[src/rtl/multicycle_ctrl_fsm.sv]
// multicycle_ctrl_fsm: IF/ID/EX/MEM/WB sequencer with memory wait-state timeout,
// illegal-encoding trap and per-class instruction length.
module multicycle_ctrl_fsm #(
   parameter int FUNC_W   = 5,
   parameter int TIMEOUT  = 16,
   parameter int STRICT_M = 1
) (
   input  logic              clk,
   input  logic              rst,
   input  logic [3:0]        opcode,
   input  logic              m,
   input  logic              gt,
   input  logic              lt,
   input  logic              eq,
   input  logic              mem_ready,
   output logic              pc_en,
   output logic              ir_en,
   output logic              reg_en,
   output logic              mem_read,
   output logic              mem_write,
   output logic [1:0]        pc_src,
   output logic [1:0]        busw_src,
   output logic [1:0]        rw_sel,
   output logic [1:0]        opb_src,
   output logic              opa_src,
   output logic              sign_ext,
   output logic              wr_byte,
   output logic              sign_w2b,
   output logic [FUNC_W-1:0] alu_func,
   output logic [2:0]        state,
   output logic              instr_done,
   output logic              illegal,
   output logic              mem_fault
);
   localparam logic [2:0] S_IDLE = 3'd0;
   localparam logic [2:0] S_IF   = 3'd1;
   localparam logic [2:0] S_ID   = 3'd2;
   localparam logic [2:0] S_EX   = 3'd3;
   localparam logic [2:0] S_MEM  = 3'd4;
   localparam logic [2:0] S_WB   = 3'd5;
   localparam logic [2:0] S_TRAP = 3'd6;

   logic [2:0] r_state, w_next;
   logic [3:0] r_op, w_op;
   logic       r_m, w_m;
   logic [7:0] r_wait;
   logic       r_illegal, r_fault;
   logic       w_itype, w_load, w_store, w_br, w_jmp, w_call, w_bad, w_taken;
   logic       w_active, w_wait, w_timeout, w_final;

   // In ID the class comes straight from IR; afterwards from the latched copy
   assign w_op      = (r_state == S_ID) ? opcode : r_op;
   assign w_m       = (r_state == S_ID) ? m : r_m;
   assign w_itype   = w_op == 4'd3 || w_op == 4'd4;
   assign w_load    = w_op == 4'd5 || w_op == 4'd6;
   assign w_store   = w_op == 4'd7 || w_op == 4'd15;
   assign w_br      = w_op[3:2] == 2'b10;
   assign w_jmp     = w_op[3:2] == 2'b11 && w_op != 4'd15;
   assign w_call    = w_op == 4'd13;
   assign w_bad     = STRICT_M != 0 && w_m && !(w_itype || w_op == 4'd6 || w_br);
   assign w_taken   = w_op[1] ? (w_op[0] ? !eq : eq) : (w_op[0] ? lt : gt);
   assign w_active  = r_state >= S_ID && r_state <= S_WB;
   assign w_wait    = (r_state == S_IF || r_state == S_MEM) && !mem_ready;
   assign w_timeout = w_wait && r_wait == 8'(TIMEOUT - 1);

   always_comb begin
      case (r_state)
         S_IDLE:  w_next = S_IF;
         S_IF:    w_next = w_timeout ? S_TRAP : mem_ready ? S_ID : S_IF;
         S_ID:    w_next = w_bad ? S_TRAP : w_jmp ? S_IF : S_EX;
         S_EX:    w_next = (w_load || w_store) ? S_MEM : w_br ? S_IF : S_WB;
         S_MEM:   w_next = w_timeout ? S_TRAP : !mem_ready ? S_MEM : w_load ? S_WB : S_IF;
         S_WB:    w_next = S_IF;
         default: w_next = S_TRAP;
      endcase
   end

   // Every return to IF from a working state is an instruction's last cycle
   assign w_final    = w_next == S_IF && r_state != S_IDLE && r_state != S_IF;
   assign pc_en      = w_final;
   assign instr_done = w_final;
   assign ir_en      = r_state == S_IF && mem_ready;
   assign mem_read   = r_state == S_IF || (r_state == S_MEM && w_load);
   assign mem_write  = r_state == S_MEM && w_store;
   assign reg_en     = r_state == S_WB || (w_final && w_call);
   assign pc_src     = (w_final && r_state == S_ID) ? (w_op == 4'd14 ? 2'b11 : 2'b10) :
                       (w_final && r_state == S_EX && w_taken) ? 2'b01 : 2'b00;
   assign busw_src   = !w_active ? 2'b00 : w_load ? 2'b01 : w_call ? 2'b10 : 2'b00;
   assign rw_sel     = (w_active && w_call) ? 2'b01 : 2'b00;
   assign opb_src    = !w_active ? 2'b00 : w_itype ? 2'b01 : (w_br && w_m) ? 2'b10 : 2'b00;
   assign opa_src    = 1'b0;
   assign sign_ext   = w_active && w_itype && w_m;
   assign wr_byte    = w_active && w_op == 4'd6;
   assign sign_w2b   = w_active && w_op == 4'd6 && w_m;
   assign alu_func   = w_active ? FUNC_W'({w_op, w_m}) : '0;
   assign state      = r_state;
   assign illegal    = r_illegal;
   assign mem_fault  = r_fault;

   always_ff @(posedge clk) begin
      if (rst) begin
         r_state   <= S_IDLE;
         r_op      <= 4'd0;
         r_m       <= 1'b0;
         r_wait    <= 8'd0;
         r_illegal <= 1'b0;
         r_fault   <= 1'b0;
      end else begin
         r_state   <= w_next;
         r_op      <= w_op;
         r_m       <= w_m;
         r_wait    <= (w_wait && w_next == r_state) ? r_wait + 8'd1 : 8'd0;
         r_illegal <= r_illegal | (r_state == S_ID && w_bad);
         r_fault   <= r_fault | w_timeout;
      end
   end
endmodule

[config.mk]
export PLATFORM = asap7
export DESIGN_NAME = multicycle_ctrl_fsm
export DESIGN_NICKNAME = d
export VERILOG_FILES = /design/src/rtl/multicycle_ctrl_fsm.sv
export SDC_FILE = /design/constraint.sdc
export NUM_CORES = 1
export LEC_CHECK = 0
export ABC_AREA = 1
export BUFFER_PORTS_ARGS = -buffer_cell BUFx2_ASAP7_75t_R
export CAP_MARGIN = 20
export CORE_ASPECT_RATIO = 1.4
export CORE_MARGIN = 1.2
export CORE_UTILIZATION = 45
export CORNER = BC
export CTS_CLUSTER_SIZE = 14
export DETAILED_ROUTE_END_ITERATION = 12
export PLACE_DENSITY = 0.82
export SLEW_MARGIN = 20
export SYNTH_ARGS = -nofsm -noshare
export SYNTH_HDL_FRONTEND = slang
export SYNTH_SLANG_ARGS = --single-unit
[constraint.sdc]
# times in ps, capacitances in fF
create_clock -name clk -period 459 [get_ports clk]
set_input_delay 91.8 -clock clk [delete_from_list [all_inputs] [get_ports clk]]
set_output_delay 91.8 -clock clk [all_outputs]
set_load 0.5 [all_outputs]
[asap7_excerpts/config.mk]
# Some lines of asap7/config.mk
# A value set with ?= is a default, which the design's own settings replace.
export DONT_USE_CELLS          = *x1p*_ASAP7* *xp*_ASAP7*
export DONT_USE_CELLS          += SDF* ICG*
export MIN_ROUTING_LAYER       ?= M2
export MIN_CLK_ROUTING_LAYER   ?= M4
export MAX_ROUTING_LAYER       ?= M7
[asap7_excerpts/tech.lef]
# Some lines of asap7/lef/asap7_tech_1x_201209.lef
LAYER M2
  TYPE ROUTING ;
  DIRECTION HORIZONTAL ;
  WIDTH 0.018 ;
  PITCH 0.045 0.036 ;
END M2
LAYER M3
  TYPE ROUTING ;
  DIRECTION VERTICAL ;
  PITCH 0.036 ;
  WIDTH 0.018 ;
END M3
LAYER M4
  TYPE ROUTING ;
  DIRECTION HORIZONTAL ;
  PITCH 0.048 ;
  WIDTH 0.024 ;
END M4
LAYER M5
  TYPE ROUTING ;
  DIRECTION VERTICAL ;
  PITCH 0.048 ;
  WIDTH 0.024 ;
END M5
LAYER M6
  TYPE ROUTING ;
  DIRECTION HORIZONTAL ;
  PITCH 0.064 ;
  WIDTH 0.032 ;
END M6
LAYER M7
  TYPE ROUTING ;
  DIRECTION VERTICAL ;
  PITCH 0.064 ;
  WIDTH 0.032 ;
  TYPE ROUTING ;
  DIRECTION VERTICAL ;
END M7
# Some lines of asap7/lef/asap7sc7p5t_28_R_1x_220121a.lef
SITE asap7sc7p5t
  CLASS CORE ;
  SIZE 0.054 BY 0.270 ;
END asap7sc7p5t
[asap7_excerpts/setRC.tcl]
# Some lines of asap7/setRC.tcl
# kohm/um and fF/um, for estimates until the routed wires are extracted.
set_layer_rc -layer M2 -resistance 4.62311E-02 -capacitance 1.84542E-01
set_layer_rc -layer M3 -resistance 3.63251E-02 -capacitance 1.53955E-01
set_layer_rc -layer M4 -resistance 2.03083E-02 -capacitance 1.89434E-01
set_layer_rc -layer M5 -resistance 1.93005E-02 -capacitance 1.71593E-01
set_layer_rc -layer M6 -resistance 1.18619E-02 -capacitance 1.76146E-01
set_layer_rc -layer M7 -resistance 1.25311E-02 -capacitance 1.47030E-01
set_wire_rc -signal -resistance 3.23151E-02 -capacitance 1.73323E-01
set_wire_rc -clock -resistance 5.13971E-02 -capacitance 1.44549E-01
[asap7_excerpts/cells.lib]
/* An excerpt, not the whole library; the values are those that the flow read. Cells: for some kinds
   of gate, the type with the most instances after synthesis (run 1). Some cells of the worst setup
   path after synthesis (run 1) are included. Some of that path's arcs have their delay table, with
   only the index points near the path's slews and loads. All files have the units and conditions of
   the first. Other cells, attributes and tables are omitted. */
/* asap7/lib/NLDM/asap7sc7p5t_AO_RVT_FF_nldm_211120.lib.gz */
library (asap7sc7p5t_AO_RVT_FF_nldm_211120) {
  delay_model : table_lookup;
  capacitive_load_unit (1,ff);
  leakage_power_unit : "1pW";
  time_unit : "1ps";
  voltage_unit : "1V";
  input_threshold_pct_fall : 50;
  input_threshold_pct_rise : 50;
  nom_temperature : 0;
  nom_voltage : 0.77;
  output_threshold_pct_fall : 50;
  output_threshold_pct_rise : 50;
  slew_lower_threshold_pct_fall : 10;
  slew_lower_threshold_pct_rise : 10;
  slew_upper_threshold_pct_fall : 90;
  slew_upper_threshold_pct_rise : 90;
  operating_conditions (PVT_0P77V_0C) {
    process : 1;
    temperature : 0;
    voltage : 0.77;
  }
  lu_table_template (delay_template_7x7_x1) {
    variable_1 : input_net_transition;
    variable_2 : total_output_net_capacitance;
  }
  cell (AOI21x1_ASAP7_75t_R) {
    area : 0.11664;
    pin (Y) {
      direction : output;
      function : "(!A1 * !B) + (!A2 * !B)";
      timing () {
        related_pin : "A2";
        timing_sense : negative_unate;
        timing_type : combinational;
        cell_fall (delay_template_7x7_x1) {
          index_1 ("10, 20, 40");
          index_2 ("2.88, 5.76, 11.52");
          values ( \
            "11.4528, 17.2284, 28.7081", \
            "13.3079, 19.2672, 30.7599", \
            "16.0728, 22.8223, 34.6304" \
          );
        }
      }
    }
    pin (A1) {
      direction : input;
      capacitance : 1.23979;
    }
    pin (A2) {
      direction : input;
      capacitance : 1.08977;
    }
    pin (B) {
      direction : input;
      capacitance : 1.24162;
    }
  }
}
/* asap7/lib/NLDM/asap7sc7p5t_INVBUF_RVT_FF_nldm_220122.lib.gz */
library (asap7sc7p5t_INVBUF_RVT_FF_nldm_211120) {
  lu_table_template (delay_template_7x7_x1) {
    variable_1 : input_net_transition;
    variable_2 : total_output_net_capacitance;
  }
  cell (BUFx2_ASAP7_75t_R) {
    area : 0.0729;
    pin (Y) {
      direction : output;
      function : "A";
      timing () {
        related_pin : "A";
        timing_sense : positive_unate;
        timing_type : combinational;
        cell_fall (delay_template_7x7_x1) {
          index_1 ("5, 10, 20");
          index_2 ("1.44, 2.88");
          values ( \
            "13.3951, 15.6055", \
            "15.033, 17.2451", \
            "18.1586, 20.3794" \
          );
        }
      }
    }
    pin (A) {
      direction : input;
      capacitance : 0.577042;
    }
  }
  cell (INVx1_ASAP7_75t_R) {
    area : 0.04374;
    leakage_power () {
      value : 32.6162;
    }
    pin (Y) {
      direction : output;
      function : "!A";
      timing () {
        related_pin : "A";
        timing_sense : negative_unate;
        timing_type : combinational;
        cell_fall (delay_template_7x7_x1) {
          index_1 ("20, 40");
          index_2 ("0.72, 1.44");
          values ( \
            "7.4414, 10.1602", \
            "9.35102, 13.0167" \
          );
        }
      }
    }
    pin (A) {
      direction : input;
      capacitance : 0.683716;
    }
  }
}
/* asap7/lib/NLDM/asap7sc7p5t_OA_RVT_FF_nldm_211120.lib.gz */
library (asap7sc7p5t_OA_RVT_FF_nldm_211120) {
  cell (OAI21x1_ASAP7_75t_R) {
    area : 0.11664;
    leakage_power () {
      value : 91.5746;
    }
    pin (Y) {
      direction : output;
      function : "(!A1 * !A2) + (!B)";
    }
    pin (A1) {
      direction : input;
      capacitance : 1.23921;
    }
    pin (A2) {
      direction : input;
      capacitance : 1.07892;
    }
    pin (B) {
      direction : input;
      capacitance : 1.37889;
    }
  }
}
/* asap7/lib/NLDM/asap7sc7p5t_SIMPLE_RVT_FF_nldm_211120.lib.gz */
library (asap7sc7p5t_SIMPLE_RVT_FF_nldm_250407) {
  lu_table_template (delay_template_7x7) {
    variable_1 : input_net_transition;
    variable_2 : total_output_net_capacitance;
  }
  cell (NAND2x1_ASAP7_75t_R) {
    area : 0.08748;
    cell_leakage_power : 73.0228;
    leakage_power () {
      value : 73.0228;
    }
    pin (Y) {
      direction : output;
      function : "(!A) + (!B)";
    }
    pin (A) {
      direction : input;
      capacitance : 1.07898;
    }
    pin (B) {
      direction : input;
      capacitance : 1.08055;
    }
  }
  cell (NAND3x1_ASAP7_75t_R) {
    area : 0.16038;
    pin (Y) {
      direction : output;
      function : "(!A) + (!B) + (!C)";
      timing () {
        related_pin : "C";
        timing_sense : negative_unate;
        timing_type : combinational;
        cell_fall (delay_template_7x7) {
          index_1 ("10, 20");
          index_2 ("0.72, 1.44");
          values ( \
            "7.61609, 9.1449", \
            "8.58917, 10.2471" \
          );
        }
      }
    }
    pin (A) {
      direction : input;
      capacitance : 1.42068;
    }
    pin (B) {
      direction : input;
      capacitance : 1.38196;
    }
    pin (C) {
      direction : input;
      capacitance : 1.33341;
    }
  }
  cell (NOR2x1_ASAP7_75t_R) {
    area : 0.08748;
    cell_leakage_power : 45.8729;
    leakage_power () {
      value : 45.8729;
    }
    pin (Y) {
      direction : output;
      function : "(!A * !B)";
    }
    pin (A) {
      direction : input;
      capacitance : 1.08944;
    }
    pin (B) {
      direction : input;
      capacitance : 1.10419;
    }
  }
  cell (NOR2x2_ASAP7_75t_R) {
    area : 0.1458;
    pin (Y) {
      direction : output;
      function : "(!A * !B)";
      timing () {
        related_pin : "B";
        timing_sense : negative_unate;
        timing_type : combinational;
        cell_rise (delay_template_7x7) {
          index_1 ("10, 20");
          index_2 ("1.44, 2.88, 5.76");
          values ( \
            "7.48035, 9.57951, 13.4041", \
            "9.25752, 12.0381, 16.54" \
          );
        }
      }
    }
    pin (A) {
      direction : input;
      capacitance : 2.10831;
    }
    pin (B) {
      direction : input;
      capacitance : 2.22658;
    }
  }
}
/* asap7/lib/NLDM/asap7sc7p5t_SEQ_RVT_FF_nldm_220123.lib */
library (asap7sc7p5t_SEQ_RVT_FF_nldm_220123) {
  cell (DFFHQNx1_ASAP7_75t_R) {
    area : 0.2916;
    leakage_power () {
      value : 150.698;
    }
    pin (QN) {
      direction : output;
      function : "IQN";
    }
    pin (CLK) {
      direction : input;
      capacitance : 0.52201;
    }
    pin (D) {
      direction : input;
      capacitance : 0.62135;
    }
    ff (IQN,IQNN) {
      clocked_on : "CLK";
      next_state : "!D";
    }
  }
}
=== Yosys cells after proc, flatten, opt, wreduce, memory -nomap -nowiden ===
Cells that the tools add are included.
W data, S select, Z words.

* Logic and storage cells: 96
* Input bits: 11
* Flip-flop bits (word level): 18

* Reduce and logical (&&, ||, !) cells: 38
* Add/sub/neg operators: 1
* Order comparisons: 2
* Muxes and demuxes: 26
* Eq/ne operators: 20
* Bitwise logic cells: 3

{| class="wikitable"
|+ Operators by type and width
! cell !! number
|-
| $logic_and A1 B1 Y1 || 22
|-
| $mux W3 || 7
|-
| $mux W2 || 9
|-
| $eq A4 B3 Y1 const B || 4
|-
| $pmux W3 S5 || 1
|-
| $eq A4 B4 Y1 const B || 3
|-
| $logic_or A1 B1 Y1 || 9
|-
| $add A8 B1 Y8 const B || 1
|-
| $eq A8 B4 Y1 const B || 1
|-
| $mux W1 || 7
|-
| $eq A3 B1 Y1 const B || 2
|-
| $eq A3 B2 Y1 const B || 2
|-
| $eq A3 B3 Y1 const B || 2
|-
| $mux W5 || 1
|-
| $eq A2 B2 Y1 const B || 2
|-
| $eq A4 B2 Y1 const B || 1
|-
| $mux W4 || 1
|-
| $ne A4 B4 Y1 const B || 1
|-
| $reduce_or A2 Y1 || 2
|-
| $eq A3 B3 Y1 || 1
|-
| $ge A3 B2 Y1 const B || 1
|-
| $le A3 B3 Y1 const B || 1
|-
| $logic_not A1 Y1 || 3
|-
| $logic_not A3 Y1 || 1
|-
| 4 further kinds || 5
|}

=== Longest topological paths before layout ===
Gate-level depths: netlist (run 1).

* Depth in word-level cells: 17
* Mapped depth: 13

=== Worst setup path before layout (run 1) ===
OpenSTA, ideal clock, no wires.

* Kind: input to output
* From: input opcode[1]
* To: output pc_en
* Path buffers: 1
* Stages on the path: 11
* Setup slack: 110.5 ps
* Arrival: 256.7 ps
* Required time: 367.2 ps
* Cells stage by stage: INVx1 NAND3x1 NAND2x1 NOR2x1 NAND2x1 NAND2x2 NOR2x2 AOI21x1 NAND3x1 INVx1 BUFx2

* Cells in the longest elaborated chain, start to end: 12
* Elaborated cells on any way between the ends: 27
* Those cells by class: 8 x eq/ne; 8 x mux; 11 x reduce/logical

{| class="wikitable"
|+ Ends and longest elaborated chain
! element !! RTL line !! RTL
|-
| start: declaration || 10 || <nowiki>input logic [3:0] opcode,</nowiki>
|-
| $mux W4 (*) || 52 || <nowiki>assign w_op = (r_state == S_ID) ? opcode : r_op;</nowiki>
|-
| $eq A4 B2 Y1 / $eq A4 B3 Y1 (equally long branches) || 54 || <nowiki>assign w_itype = w_op == 4'd3 || w_op == 4'd4;</nowiki>
|-
| $logic_or A1 B1 Y1 || 54 ||
|-
| $logic_or A1 B1 Y1 (2 in a row) || 60 || <nowiki>assign w_bad = STRICT_M != 0 && w_m && !(w_itype || w_op == 4'd6 || w_br);</nowiki>
|-
| $logic_not A1 Y1 || 60 ||
|-
| $logic_and A1 B1 Y1 || 60 ||
|-
| $mux W3 || 70 || <nowiki>S_ID: w_next = w_bad ? S_TRAP : w_jmp ? S_IF : S_EX;</nowiki>
|-
| $pmux W3 S5 (*) || 67 || <nowiki>case (r_state)</nowiki>
|-
| $eq A3 B1 Y1 (*) || 79 || <nowiki>assign w_final = w_next == S_IF && r_state != S_IDLE && r_state != S_IF;</nowiki>
|-
| $logic_and A1 B1 Y1 (*) (2 in a row) || 79 ||
|-
| end: declaration || 16 || <nowiki>output logic pc_en,</nowiki>
|}

Every way passes the cells marked *; elsewhere a longest branch is shown, timed or not.

=== Final worst setup path (run 1) ===
* From: register r_state[2], in the netlist state[2]
* To: output instr_done

* Cells in the longest elaborated chain, start to end: 13
* Elaborated cells on any way between the ends: 44
* Those cells by class: 16 x eq/ne; 11 x mux; 17 x reduce/logical

{| class="wikitable"
|+ Ends and longest elaborated chain
! element !! RTL line !! RTL
|-
| start: declaration || 43 || <nowiki>logic [2:0] r_state, w_next;</nowiki>
|-
| start signal: assignment || 109 || <nowiki>r_state <= w_next;</nowiki>
|-
| $eq A3 B2 Y1 || 52, 53, 67 ||
|-
| $mux W4 || 52 ||
|-
| $eq A4 B2 Y1 / $eq A4 B3 Y1 (equally long branches) || 54 ||
|-
| $logic_or A1 B1 Y1 || 54 ||
|-
| $logic_or A1 B1 Y1 (2 in a row) || 60 ||
|-
| $logic_not A1 Y1 || 60 ||
|-
| $logic_and A1 B1 Y1 || 60 ||
|-
| $mux W3 || 70 ||
|-
| $pmux W3 S5 || 67 ||
|-
| $eq A3 B1 Y1 || 79 ||
|-
| $logic_and A1 B1 Y1 || 79 ||
|-
| $logic_and A1 B1 Y1 (*) || 79 ||
|-
| end: declaration || 31 || <nowiki>output logic instr_done,</nowiki>
|}

Marked as above.

=== The excerpt's cells in the synthesized netlist (run 1) ===
{| class="wikitable"
|+ Instances and area
! cell type !! number !! total area (um^2)
|-
| NOR2x1 || 40 || 3.499
|-
| INVx1 || 28 || 1.225
|-
| OAI21x1 || 22 || 2.566
|-
| NAND2x1 || 20 || 1.750
|-
| DFFHQNx1 || 18 || 5.249
|-
| NAND3x1 || 5 || 0.802
|-
| AOI21x1 || 5 || 0.583
|-
| BUFx2 || 5 || 0.364
|-
| NOR2x2 || 3 || 0.437
|-
| types not in the excerpt (20) || 44 || 4.899
|-
| total || 190 || 21.374
|}

=== Slew, load and delay along the worst setup path after synthesis (run 1) ===
OpenSTA, ideal clock, no wires.

* Kind: input to output
* Arrival at the input port: 91.8 ps

{| class="wikitable"
|+ Arc by arc
! cell type !! pins !! edge in and out !! input slew (ps) !! fanout !! load (fF) !! cell delay (ps)
|-
| INVx1 || A->Y || fall->rise || 0.0 || 2 || 2.57 || 8.5
|-
| NAND3x1 || C->Y || rise->fall || 16.2 || 1 || 1.08 || 9.0
|-
| NAND2x1 || B->Y || fall->rise || 14.4 || 4 || 4.31 || 19.2
|-
| NOR2x1 || A->Y || rise->fall || 31.4 || 4 || 3.77 || 22.0
|-
| NAND2x1 || A->Y || fall->rise || 27.3 || 1 || 2.10 || 18.5
|-
| NAND2x2 || A->Y || rise->fall || 21.8 || 3 || 3.33 || 10.2
|-
| NOR2x2 || B->Y || fall->rise || 12.7 || 4 || 3.90 || 11.7
|-
| AOI21x1 || A2->Y || rise->fall || 16.2 || 4 || 4.06 || 15.0
|-
| NAND3x1 || B->Y || fall->rise || 28.1 || 4 || 3.97 || 25.8
|-
| INVx1 || A->Y || rise->fall || 33.8 || 2 || 1.08 || 10.4
|-
| BUFx2 || A->Y || fall->fall || 12.8 || 1 || 0.50 || 14.5
|}

* Arrival: 256.7 ps
* Required time: 367.2 ps
* Setup slack: 110.5 ps

==> results of run 1 <==
per-stage QoR:
stage / total power, W / setup WS [ps] / instances / util [%] / hold slack [ps]
after floorplan: 0.000151 / 111 / 191 / - / 42.2
after global placement: 0.000162 / 89.0 / 279 / 55.7 / 43.3
after detailed placement: 0.000163 / 84.2 / 279 / 55.7 / 43.4
after CTS: 0.000194 / 49.8 / 283 / 56.4 / 44.1
after global routing: 0.000200 / 33.0 / 283 / 56.4 / 46.4
final: 0.000193 / 48.4 / 283 / 56.4 / 43.9
kinds of logic (layout without fill, tap and decap cells):
logic type / after synthesis / after routing / synth area share [%]
buf+inv: 38 / 72 / 9.75
simple gates: 88 / 88 / 40.0
other cells: 1 / 2 / 0.205
flops: 18 / 18 / 24.6
xor+xnor: 6 / 6 / 4.50
compound gates: 39 / 39 / 20.9
state kept, by name, summed over array words and instances, names as in the netlist:
signal     flops
state          3
mem_fault      1
illegal        1
r_m            1
r_op           4
r_wait         8
report_power, final:
group | leakage [nW] | switching (W) | internal (W)
clock network | 0.217 | 0.0000190 | 0.0000141
logic | 12.2 | 0.0000601 | 0.0000311
registers | 2.95 | 0.00000357 | 0.0000650
cell usage after synthesis:
master | instances | share of area, %
NAND2x2 | 5 | 3.4
AO21x1 | 3 | 1.2
INVx3 | 1 | 0.34
INVx2 | 1 | 0.27
BUFx4f | 1 | 0.55
XNOR2x2 | 3 | 2.3
DFFHQNx1 | 18 | 25
NAND3x1 | 5 | 3.8
OAI21x1 | 22 | 12
OR2x2 | 1 | 0.41
NOR2x1 | 40 | 16
NOR2x2 | 3 | 2.0
AOI21x1 | 5 | 2.7
BUFx6f | 1 | 0.68
OA21x2 | 3 | 1.4
AND4x1 | 1 | 0.48
AND2x2 | 10 | 4.1
NAND2x1 | 20 | 8.2
INVx5 | 1 | 0.48
BUFx2 | 5 | 1.7
AO22x1 | 2 | 1.2
OA211x2 | 2 | 1.1
XOR2x2 | 3 | 2.3
AO32x1 | 1 | 0.55
AND3x1 | 2 | 0.82
INVx1 | 28 | 5.7
AO221x1 | 1 | 0.68
TIELOx1 | 1 | 0.20
OR4x1 | 1 | 0.48
routing by layer:
metal / vias to the layer above / share of wire (%)
M1: 656 / -
M3: 75 / 50
M4: 24 / 8.2
M7: - / 0
M2: 806 / 36
M6: 0 / 0
M5: 0 / 5.1
final cells by class:
class / count / area [sq um]
inverter: 31 / 1.46
timing repair buffer: 37 / 2.71
sequential: 18 / 5.25
tie: 2 / 0.0875
tap: 58 / 1.69
fill: 260 / 19.7
clock buffer: 4 / 0.335
multi-input combinational: 133 / 14.0
worst reg2reg max path, stage by stage (launching register included):
cell	delay, ps
DFFHQNx1	59
INVx5	16
NOR2x2	19
NAND2x2	30
OAI21x1	28
NOR2x2	22
NAND2x2	10
NAND2x2	12
NOR2x2	13
AOI21x1	21
OAI21x1	29
NOR2x1	14
worst max path at each step:
stage / start / endpoint / slack (ps) / cells past startpoint
finish: state[2] / instr_done / 48 / 12
global route: state[2] / pc_en / 33 / 12
CTS: state[2] / instr_done / 50 / 12
detailed placement: opcode[1] / instr_done / 84 / 12
global placement: opcode[1] / instr_done / 89 / 12
floorplan: opcode[1] / pc_en / 111 / 11
==> flow_summary.ini, run 1 <==
[status]
status = completed

[grt]
grt_max_degree = 12
grt_pass1_vias = 1510
use_m2_pct = 11.5
grt_pass1_wl_um = 661
top_usage_layer = M3
m4_usage_pct = 1.86
grt_use_total_pct = 5.84
grt-ovfl-total = 0
grt_use_m3_pct = 12.3

[min_path]
min_from = mem_fault
hold_depth = 2
worstHoldEndpoint = mem_fault
hp-class = reg2reg

[detailed_routing]
dr_total_vias = 1561
vias_per_cell = 5.52
dr_wl_m4_um = 32
drtIter0Drc = 18
wl_m3_um = 196
drt_wl_total_um = 389
drt-m2-wl_um = 140
wl_per_cell_um = 1.37
ant_nets = 0
route.detailed.drc = 0
drt_pass1_iterations = 2

[power_and_ir_drop]
powerDensity_nw_per_um2 = 7550
ir_drop_mv = 3.13
p_leak_nw = 15.4

[synthesis]
ys_seq_area_share_pct = 24.6
ys_ff_latch = 18
postSynthCellCount = 190
yosysWarnings = 1
netlist_area_sq_um = 21.4
synth_cell_types = 29
synth.avg_cell_area_sq_um = 0.112

[worst_setup_path]
cp_top_family = simple AND/OR/NAND/NOR gates
cp_slowest_cell = DFFHQNx1
r2r_setup_slack_ps = 177
max_stage_delay_ps = 61
cp.required_ps = 367
path_cells = INVx5 -> NOR2x2 -> NAND2x2 -> OAI21x1 -> NOR2x2 -> NAND2x2 -> NAND2x2 -> NOR2x2 -> AOI21x1 -> NAND3x1 -> INVx1 -> BUFx2
reg2reg_depth = 11
r2r_end = r_wait[1]
worstPathMaxFanout = 9
worstSetupPathType = reg2out
cp-end-kind = primary output
worst-path-buf-inv = 3
startpoint_type = register
reg2reg_from = state[2]
worstPathArrival_ps = 319

[timing]
fin_tns_setup_ps = 0
rsz0062_at_grt = no
layout_min_cycle_time_ps = 411
maxSlewViolCount = 0
finalSetupViolCount = 0
tightest_slew_ps = 62.8
relSlewSlack_pct = 80.4
finalCritPeriodShare_pct = 89.5
clock.fmax_ghz = 2.44
skew_ps = 2.67
finalHoldViolations = 0

[floorplanning]
num_io_pins = 39
die_area_sq_um = 86.8
start_util_pct = 47.2
die_x_um = 8.22
rows = 29
fp.dieH_um = 10.6
coreArea_sq_um = 45.2

[final_layout]
most-common-layout-cells = NOR2x1 (40), BUFx2 (39), INVx1 (28), OAI21x1 (22), NAND2x1 (20)
n_antenna_cell = 0
fin_area_sq_um = 25.5
nNetsFinal = 237
layout_commonest_cell = NOR2x1
drive_gt1_share_pct = 32.9
area_growth_pct = 19.4

[clock_network]
cts_setup_buffers = 0
clk_latency_ps = 34
ctsResizeCount = 0
cts_buffers = 3
cts_max_path_buffers = 2
htreeDepth = 1
hold_buffers = 0
clock-sinks = 18
cts_tree = built
clkTransAtPathRegs_ps = 24
cts-root-buf = BUFx2

[placed_design]
routabilityCongestion = 0.496
dp_hpwl_um = 342
io_buffers = 36
dpl_cell_area_sq_um = 25.2

[flow_run]
maxCapViolCount = 0
Note: power is estimated with default switching activity, not from simulation.
==> run 2: changes to the inputs <==
- CORE_MARGIN: 1.2 -> 1
- CTS_BUF_LIST: default -> BUFx4_ASAP7_75t_R BUFx8_ASAP7_75t_R BUFx16f_ASAP7_75t_R
==> run 2 against run 1 <==
Global-route usage up 0.32 points. Total power up 5.1%. Worst hold slack worse by 0.49 ps. Sequential power up 5.1%.
==> flow_summary.ini, run 2 (synthesis gave the netlist of run 1 again) <==
[status]
status = completed

[clock_network]
ctsResizeCount = 0
clkTransAtPathRegs_ps = 16
hold_buffers = 0
clock-sinks = 18
cts-root-buf = BUFx4
cts_max_path_buffers = 2
htreeDepth = 1
cts_buffers = 3
cts_tree = built
clk_latency_ps = 38
cts_setup_buffers = 0

[floorplanning]
num_io_pins = 39
start_util_pct = 47.2
die_area_sq_um = 79.4
rows = 29
coreArea_sq_um = 45.2
fp.dieH_um = 10.2
die_x_um = 7.82

[flow_run]
maxCapViolCount = 0

[final_layout]
top_register = r_wait
area_growth_pct = 19.7
multi_input_area_sq_um = 14.0
seq_area_sq_um = 5.25
fillers = 259
n_antenna_cell = 0
drive_gt1_share_pct = 32.6
fin_cells = 282
nNetsFinal = 236
layout_commonest_cell = NOR2x1
largest_reg_flops = 8
most-common-layout-cells = NOR2x1 (40), BUFx2 (36), INVx1 (28), OAI21x1 (22), NAND2x1 (20)

[worst_setup_path]
reg2reg_from = state[0]
worstPathMaxFanout = 11
startpoint_type = register
worstSetupPathType = reg2out
cp.required_ps = 367
r2r_setup_slack_ps = 170
reg2reg_depth = 10
worstPathArrival_ps = 322
r2r_end = r_wait[2]
cp-end-kind = primary output

[timing]
clock.fmax_ghz = 2.41
fin_tns_setup_ps = 0
finalCritPeriodShare_pct = 90.3
tightest_slew_ps = 83.2
finalSetupViolCount = 0
relSlewSlack_pct = 74.0
finalHoldViolations = 0
rsz0062_at_grt = no
maxSlewViolCount = 0
skew_ps = 1.89
layout_min_cycle_time_ps = 414

[detailed_routing]
drt_pass1_iterations = 4
ant_nets = 0
wl_per_cell_um = 1.32
vias_per_cell = 5.33
drt_wl_total_um = 373
drtIter0Drc = 35
route.detailed.drc = 0
dr_total_vias = 1504

[min_path]
hp-class = reg2reg
min_from = mem_fault
worstHoldEndpoint = mem_fault
hold_depth = 2

[placed_design]
dp_hpwl_um = 328
routabilityCongestion = 0.486
io_buffers = 36
dp_cells = 278

[power_and_ir_drop]
ir_drop_mv = 3.39
powerDensity_nw_per_um2 = 7920
p_leak_nw = 15.5

[grt]
grt_max_degree = 12
grt_use_total_pct = 6.16
grt_pass1_vias = 1522
grt_pass1_wl_um = 633
grt-ovfl-total = 0
## run 2: cell count changes in the layout (fill, tap and decap cells not counted)
cell    before  now
BUFx2       39   36
BUFx3        1    0
BUFx4        0    3
BUFx4f       1    0
BUFx8        0    1
## run 2: how the worst max path moves through the flow
stage / startpoint / end / slack (ps)
detailed placement: opcode[1] / pc_en / 84
global placement: opcode[1] / instr_done / 88
finish: state[0] / pc_en / 45
floorplan: opcode[1] / pc_en / 111
CTS: state[0] / pc_en / 44
global route: state[0] / instr_done / 32
## run 2: metrics by stage
| stage | utilization [%] | power, W | hold slack [ps] | area, sq um | setup WS, ps |
|---|---|---|---|---|---|
| 4_1_cts | 56.6 | 0.000204 | 43.8 | 25.6 | 44.3 |
| 2_1_floorplan | - | 0.000151 | 42.2 | 21.4 | 111 |
| 6_report | 56.6 | 0.000203 | 43.4 | 25.6 | 44.7 |
| 5_1_grt | 56.6 | 0.000209 | 44.8 | 25.6 | 32.0 |
| 3_3_place_gp | 55.5 | 0.000161 | 43.1 | 25.1 | 88.2 |
| 3_5_place_dp | 55.5 | 0.000161 | 43.5 | 25.1 | 84.4 |
## run 2: critical path: stages, from the launching register on
cell and delay, ps:
DFFHQNx1 69, INVx2 41, OAI21x1 11, NAND2x1 22, NOR2x1 24, NAND2x1 20
NAND2x2 11, NOR2x2 12, AOI21x1 16, NAND3x1 28, INVx1 11, BUFx2 15
## run 2: layer usage
metal | global-route usage, % | routed length [um] | up-vias
M2 | 12.7 | 138 | 765
M4 | 2.15 | 34 | 18
M6 | 0 | 0 | 0
M1 | - | - | 654
M5 | 2.06 | 13 | 0
M3 | 13.0 | 187 | 67
M7 | 0 | 0 | -
## run 2: where the power goes
group | leakage, nW | internal [W] | switching, W
Sequential | 2.95 | 0.0000654 | 0.00000660
Combinational | 12.1 | 0.0000303 | 0.0000566
Clock | 0.381 | 0.0000254 | 0.0000184
Total | 15.5 | 0.000121 | 0.0000816
## run 2: final cells by class
cell class                      instances  share of cell area, %
Sequential cell                        18                   20.5
Clock buffer                            4                   1.88
Tap cell                               58                   6.61
Tie cell                                2                  0.342
Inverter                               31                   5.70
Timing Repair Buffer                   36                   10.3
Multi-Input combinational cell        133                   54.7
==> run 3: changes to the inputs <==
- CORE_ASPECT_RATIO: 1.4 -> 0.6
- GPL_TIMING_DRIVEN: default -> 0
==> run 3 against run 2 <==
Total power up 2.6%. Highest routed layer unchanged. Critical path type unchanged. Worst hold slack improved by 0.37 ps. Critical endpoint unchanged. Via count is 6.4% higher. Global-route usage increased by 0.24 points. Combinational power increased by 8.9%. Cell area shrank 0.11%. First-iteration DRC count is 34% lower. Wire length increased by 6.4%.
==> flow_summary.ini, run 3 (synthesis gave the netlist of run 1 again) <==
[placed_design]
dp_hpwl_um = 339
routabilityCongestion = 0.544
dp_cells = 264
io_buffers = 35

[worst_setup_path]
worstSetupPathType = reg2out
startpoint_type = register
reg2reg_depth = 11
cp-end-kind = primary output
r2r_setup_slack_ps = 178
worstPathArrival_ps = 334
reg2reg_from = state[2]
worstPathMaxFanout = 9
r2r_end = r_wait[4]
cp.required_ps = 367

[detailed_routing]
wl_per_cell_um = 1.48
drt-m2-wl_um = 189
vias_per_cell = 5.97
route.detailed.drc = 0
drtIter0Drc = 23
dr_total_vias = 1601
maxUsedRoutingLayer = M5
drt_pass1_iterations = 3
ant_nets = 0
drt_wl_total_um = 397
dr_wl_m4_um = 34
wl_m3_um = 154

[timing]
rsz0062_at_grt = no
finalCritPeriodShare_pct = 92.8
finalSetupViolCount = 0
clock.fmax_ghz = 2.35
skew_ps = 1.52
fin_tns_setup_ps = 0
relSlewSlack_pct = 80.7
tightest_slew_ps = 61.9
layout_min_cycle_time_ps = 426
finalHoldViolations = 0
maxSlewViolCount = 0

[clock_network]
hold_buffers = 0
htreeDepth = 1
clock-sinks = 18
clkTransAtPathRegs_ps = 16
cts_buffers = 3
ctsResizeCount = 0
cts_setup_buffers = 0
cts_max_path_buffers = 2
clk_latency_ps = 38
cts-root-buf = BUFx4
cts_tree = built

[power_and_ir_drop]
ir_drop_mv = 2.47
p_leak_nw = 16.0
powerDensity_nw_per_um2 = 8140
combPwrFrac_pct = 45.4
pwr-share-clk_pct = 21.4
switching_share_pct = 40.2
intPower_w = 0.000124
power_switching_w = 0.0000835
power.share.sequential_pct = 33.2

[grt]
grt_pass1_wl_um = 653
grt_max_degree = 11
grt_pass1_vias = 1460
grt-ovfl-total = 0
grt_use_total_pct = 6.40

[final_layout]
largest_reg_flops = 8
top_register = r_wait
most-common-layout-cells = NOR2x1 (40), BUFx2 (40), INVx1 (28), OAI21x1 (22), NAND2x1 (20)
fillers = 264
seq_area_sq_um = 5.25
area_growth_pct = 19.6
n_antenna_cell = 0
drive_gt1_share_pct = 34.3
nNetsFinal = 242
multi_input_area_sq_um = 14.0
fin_cells = 268

[min_path]
hp-class = reg2reg
worstHoldEndpoint = mem_fault
hold_depth = 2
min_from = mem_fault

[floorplanning]
start_util_pct = 47.0
die_area_sq_um = 80.0
rows = 19
coreArea_sq_um = 45.4
fp.dieH_um = 7.34
die_x_um = 10.9
num_io_pins = 39

[status]
status = completed

[flow_run]
maxCapViolCount = 0
[run 3: cell types whose count changed in the layout (fill, tap and decap cells not counted), sizes merged]
| cell | delta |
|---|---|
| BUF | +6 |
[run 3: critical path: stages, from the launching register on]
cell      delay (ps)
DFFHQNx1          59
INVx5             12
NOR2x2            19
NAND2x2           22
OAI21x1           34
NOR2x2            20
NAND2x2           15
NAND2x2           10
NOR2x2            13
AOI21x1           17
NAND3x1           29
INVx1             12
BUFx2             15
BUFx2             12
[run 3: per-stage QoR]
stage	util (%)	hold WS, ps	instance area [sq um]	total power (W)	worst slack, ps
6_report	56.3	43.8	25.6	0.000208	32.8
5_1_grt	56.3	46.1	25.6	0.000215	19.1
4_1_cts	56.3	44.1	25.6	0.000209	32.6
3_5_place_dp	55.2	43.6	25.1	0.000166	68.8
3_3_place_gp	55.2	43.4	25.1	0.000165	70.0
2_1_floorplan	-	42.2	21.4	0.000151	111
[run 3: cell type report]
type	count	area share, %
multi-input combinational	133	54.8
inverter	31	5.70
sequential	18	20.5
tap	38	4.34
tie	2	0.342
clock buffer	4	1.88
buffer	7	2.45
timing repair buffer	35	9.98
[run 3: per-layer routing]
layer / vias up / track usage, %
M7: - / 0
M6: 0 / 0
M1: 666 / -
M3: 85 / 9.92
M5: 0 / 2.50
M4: 23 / 1.93
M2: 827 / 17.0
[run 3: power groups by stage]
stage | sequential (W) | clock [W] | combinational [W]
after detailed placement | 0.0000711 | 0 | 0.0000947
after floorplan | 0.0000709 | 0 | 0.0000799
final | 0.0000689 | 0.0000445 | 0.0000945
after CTS | 0.0000690 | 0.0000455 | 0.0000949
after global routing | 0.0000691 | 0.0000467 | 0.0000992
after global placement | 0.0000710 | 0 | 0.0000942
[run 3: how the worst max path moves through the flow]
stage | cells past startpoint | slack [ps] | start | to
CTS | 13 | 33 | state[2] | pc_en
finish | 13 | 33 | state[2] | pc_en
floorplan | 11 | 111 | opcode[1] | pc_en
global route | 13 | 19 | state[2] | pc_en
detailed placement | 13 | 69 | opcode[0] | pc_en
global placement | 13 | 70 | opcode[0] | pc_en
